[src/rtl/universal_shift_register.sv]
// ============================================================================
// Module   : universal_shift_register
// Brief    : WIDTH-bit universal shift register (hold / shift / load / rotate)
//            with a saturating shift counter and frame_done flag.
//            Optional rotate via macro USR_ROTATE_EN (undefined: mode 11 = hold).
// Revision : 1.0 - initial release
// ============================================================================
`default_nettype none

module universal_shift_register #(
  parameter int               WIDTH     = 8,
  parameter logic [WIDTH-1:0] RESET_VAL = '0,
  parameter int               CNT_W     = $clog2(WIDTH+1)
) (
  input  logic             Clk,
  input  logic             reset,
  input  logic [1:0]       mode,
  input  logic             dir,
  input  logic             ser_in,
  input  logic [WIDTH-1:0] Par_in,
  output logic [WIDTH-1:0] Par_out,
  output logic             ser_out,
  output logic [CNT_W-1:0] shift_cnt,
  output logic             frame_done
);

  localparam logic [1:0]       c_MODE_HOLD  = 2'b00;
  localparam logic [1:0]       c_MODE_SHIFT = 2'b01;
  localparam logic [1:0]       c_MODE_LOAD  = 2'b10;
  localparam logic [1:0]       c_MODE_ROT   = 2'b11;
  localparam logic [CNT_W-1:0] c_CNT_MAX    = CNT_W'(WIDTH);

  logic [WIDTH-1:0] r_q;
  logic [CNT_W-1:0] r_cnt;
  logic [WIDTH-1:0] w_q_next;
  logic             w_step;

  always_comb begin
    w_q_next = r_q;
    w_step   = 1'b0;
    case (mode)
      c_MODE_HOLD: w_q_next = r_q;
      c_MODE_SHIFT: begin
        w_step   = 1'b1;
        w_q_next = dir ? {ser_in, r_q[WIDTH-1:1]} : {r_q[WIDTH-2:0], ser_in};
      end
      c_MODE_LOAD: w_q_next = Par_in;
`ifdef USR_ROTATE_EN
      c_MODE_ROT: begin
        w_step   = 1'b1;
        w_q_next = dir ? {r_q[0], r_q[WIDTH-1:1]} : {r_q[WIDTH-2:0], r_q[WIDTH-1]};
      end
`endif
      default: w_q_next = r_q;
    endcase
  end

  // Count saturates at WIDTH; data keeps moving after saturation.
  always_ff @(posedge Clk or posedge reset) begin
    if (reset) begin
      r_q   <= RESET_VAL;
      r_cnt <= '0;
    end else begin
      r_q <= w_q_next;
      if (mode == c_MODE_LOAD)
        r_cnt <= '0;
      else if (w_step && (r_cnt != c_CNT_MAX))
        r_cnt <= r_cnt + CNT_W'(1);
    end
  end

  assign Par_out    = r_q;
  assign ser_out    = dir ? r_q[0] : r_q[WIDTH-1];
  assign shift_cnt  = r_cnt;
  assign frame_done = (r_cnt == c_CNT_MAX);

endmodule

`default_nettype wire

[config.mk]
export PLATFORM = ihp-sg13g2
export DESIGN_NAME = universal_shift_register
export DESIGN_NICKNAME = d
export VERILOG_FILES = /design/src/rtl/universal_shift_register.sv
export SDC_FILE = /design/constraint.sdc
export NUM_CORES = 1
export LEC_CHECK = 0
export ABC_AREA = 1
export BUFFER_PORTS_ARGS = -buffer_cell sg13g2_buf_2
export CELL_PAD_IN_SITES_DETAIL_PLACEMENT = 0
export CELL_PAD_IN_SITES_GLOBAL_PLACEMENT = 2
export CORE_MARGIN = 20
export CORE_UTILIZATION = 29
export CTS_CLUSTER_SIZE = 7
export DETAILED_ROUTE_END_ITERATION = 16
export HOLD_SLACK_MARGIN = 0.08
export PLACE_DENSITY_LB_ADDON = 0.1
export SLEW_MARGIN = 20
export SYNTH_ARGS = -nofsm -noshare
export SYNTH_HDL_FRONTEND = slang
export SYNTH_SLANG_ARGS = --single-unit
[constraint.sdc]
create_clock -name Clk -period 0.9 [get_ports Clk]
set_input_delay 0.18 -clock Clk [delete_from_list [all_inputs] [get_ports Clk]]
set_output_delay 0.18 -clock Clk [all_outputs]
set_load 0.01 [all_outputs]
==> results.ini <==
[run_status]
status = finished clean

[synthesis]
synth_seq_cells = 12
seq_area_frac_synth_pct = 46.22
synth_comb_area_leader = simple AND/OR/NAND/NOR gates
netlist_instances = 94
synthTopCellsByArea = dfrbpq_1 (46%), nand2_1 (14%), a21oi_1 (7.1%)
yosysWarnings = 1
syn_area_um2 = 1272
synthMuxAreaShare_pct = 1.427
synthSimpleGateAreaFrac_pct = 32.95
syn_avg_cell_area_um2 = 13.53
synth_nets = 108
synthXorXnorAreaFrac_pct = 0
synth_cell_type_count = 17
synth-compound-area-share_pct = 12.13
synth_top_area_share_pct = 46.22
yosys.area.top_type = dfrbpq_1

[power_and_ir_drop]
p_comb_share_pct = 24.3
power.internal_uw = 1083
p_sw_share_pct = 25.37
power_density_nw_per_um2 = 874.3
p_leak_uw = 0.1478
vdd_drop_max_v = 0.008618
switchingPower_uw = 368.3
power_frac_clock_pct = 12.9
seqPwrFrac_pct = 62.8

[layout]
antenna_cells = 0
design_area_um2 = 1660
drive_gt1_share_pct = 36.03
syn_to_final_growth_pct = 30.53
fin_nets = 152
final_core_util_pct = 41.74
fill_cells = 287

[flow_run]
cap_violations = 0

[critical_path]
cpPeakStageDelay_ns = 0.23
rr_startpoint = shift_cnt[0]
cp-end-kind = flip-flop
critPathBufInv = 2
r2r_end = shift_cnt[3]
crit_type = reg -> reg
crit_path_start_kind = flip-flop
crit_arrival_ns = 0.94
cp_max_fo = 4
ff2ff_path_depth = 6
required_ns = 0.96
critPathSlowestCell = dfrbpq_2
ff2ff_setup_slack_ns = 0.02
cp_cell_sequence = buf_1 -> buf_1 -> nand2_1 -> nor2b_1 -> nand3_1 -> nand2_1
critPathTopFamily = simple AND/OR/NAND/NOR gates

[timing]
drv_fanout = 0
finalSetupTns_ns = 0
hold_viol = 0
finalSetupViolations = 0
fin_hold_ws_ns = 0.1948
fin_crit_ns = 0.8813
fmax_ghz = 1.135
final_max_slew_viol_count = 0
fin_crit_sh_pct = 97.92
slew_headroom_pct = 92.82
tightest_slew_ns = 0.1799
fin_skew_ns = 0.002051
rsz0062_at_grt = yes

[grt]
grt_max_degree = 9
antenna_found_initial = 0
grt_pass1_vias = 713
grt.total_usage_pct = 3.770
grt_remaining_overflow = 0
grt_pass1_wl_mm = 4.485

[detailed_routing]
vias = 715
wirelength_mm = 3.137
wl_per_cell_um = 23.07
dr.pass1.iters = 4
viasPerCell = 5.257
drcViolationCount = 0
drt_iter0_markers = 29
antenna_left = 0

[clock_tree]
cts_tree = built
htree_levels = 1
root_buffer = buf_2
clockBufferDepth = 2
hold_buffers = 0
cts.sinks = 12
clock_latency_ns = 0.17
clk_pin_slew_ns = 0.08
cts-buffers-inserted = 3

[place]
place_area_um2 = 1553
place_congestion = 0.4877
dp.final_hpwl_mm = 2.397
portBuffers = 27

[die]
dieArea_um2 = 11280
rows = 16
die_h_um = 106.2
initial_core_util_pct = 31.98
die_x_um = 106.2
io_pins = 28
core_area_um2 = 3977
taps = 0

[worst_hold_path]
min_path_type = in -> reg
hold-path-endpoint = Par_out[0]
hp-start = Par_in[0]
hold_depth = 3

area by class of cell:
class / count / area (um^2) / share of cell area (%)
inverter: 13 / 83.46 / 5.027
multi-input combinational: 68 / 606.0 / 36.50
clock buffer: 3 / 27.22 / 1.639
timing repair buffer: 40 / 348.4 / 20.98
sequential: 12 / 595.1 / 35.85
per-layer routing:
layer   vias to the layer above  track usage [%]  wire length (um)
Metal2                      313            8.743              1704
Metal5                        -                0                 0
Metal4                        0                0                12
Metal1                      398                -                 -
Metal3                        4            6.583              1420
synthesized netlist by cell type, drive strengths merged:
library cell	count
a21oi	10
buf	1
dfrbpq	12
inv	13
mux2	1
nand2	27
nand2b	1
nand3	10
nand4	1
nor2	8
nor2b	1
nor3	2
o21ai	7
flip-flops by register name, summed over array words and instances (netlist names):
register and cells:
Par_out 8, shift_cnt 4
worst min-delay path, delay by kind of cell:
family	cells	cell delay [ns]
buffers and inverters	1	0.06
AND/OR/NAND/NOR	2	0.09
cells in the final DEF, fill, tap and decap left out, drive strengths merged:
cell type,n
mux2,1
nand4,1
nor2,8
nand2,27
dfrbpq,12
nor2b,1
o21ai,7
nand3,10
a21oi,10
buf,43
inv,13
nand2b,1
nor3,2
worst max-delay path by stage:
stage / to / cells past startpoint / startpoint / slack [ns]
floorplan: shift_cnt[1] / 8 / shift_cnt[3] / 0.18
global placement: Par_out[7] / 6 / mode[0] / 0.08
detailed placement: Par_out[2] / 6 / mode[0] / 0.07
CTS: frame_done / 5 / shift_cnt[3] / 0.004
global route: shift_cnt[3] / 6 / shift_cnt[0] / -0.05
finish: shift_cnt[3] / 6 / shift_cnt[0] / 0.02
logic make-up (layout without fill, tap and decap cells):
group / after synthesis / after routing
AO/OA/AOI/OAI: 17 / 17
buffers and inverters: 14 / 56
AND/OR/NAND/NOR: 50 / 50
multiplexers: 1 / 1
flip-flops: 12 / 12
power by group through the flow:
stage | registers [uW] | clock network, uW | logic [uW]
2_1_floorplan | 927 | 0 | 142
5_1_grt | 919 | 218 | 398
6_report | 911 | 187 | 353
3_5_place_dp | 922 | 0 | 304
3_3_place_gp | 922 | 0 | 307
4_1_cts | 906 | 187 | 306
repair_timing:
action                                  4_1_cts  5_1_grt
setup buffers                                 0        8
endpoints found under the setup margin        0        1
hold endpoints to repair                      0        0
gates resized for setup                       0        7
stage by stage:
step / power (uW) / std cells / worst slack, ns
after floorplan: 1069 / 94 / 0.1802
after global placement: 1229 / 125 / 0.08323
after detailed placement: 1225 / 125 / 0.07397
after CTS: 1399 / 128 / 0.004309
after global routing: 1535 / 136 / -0.05363
final: 1452 / 136 / 0.01869
Power figures use the tool's default switching activity.
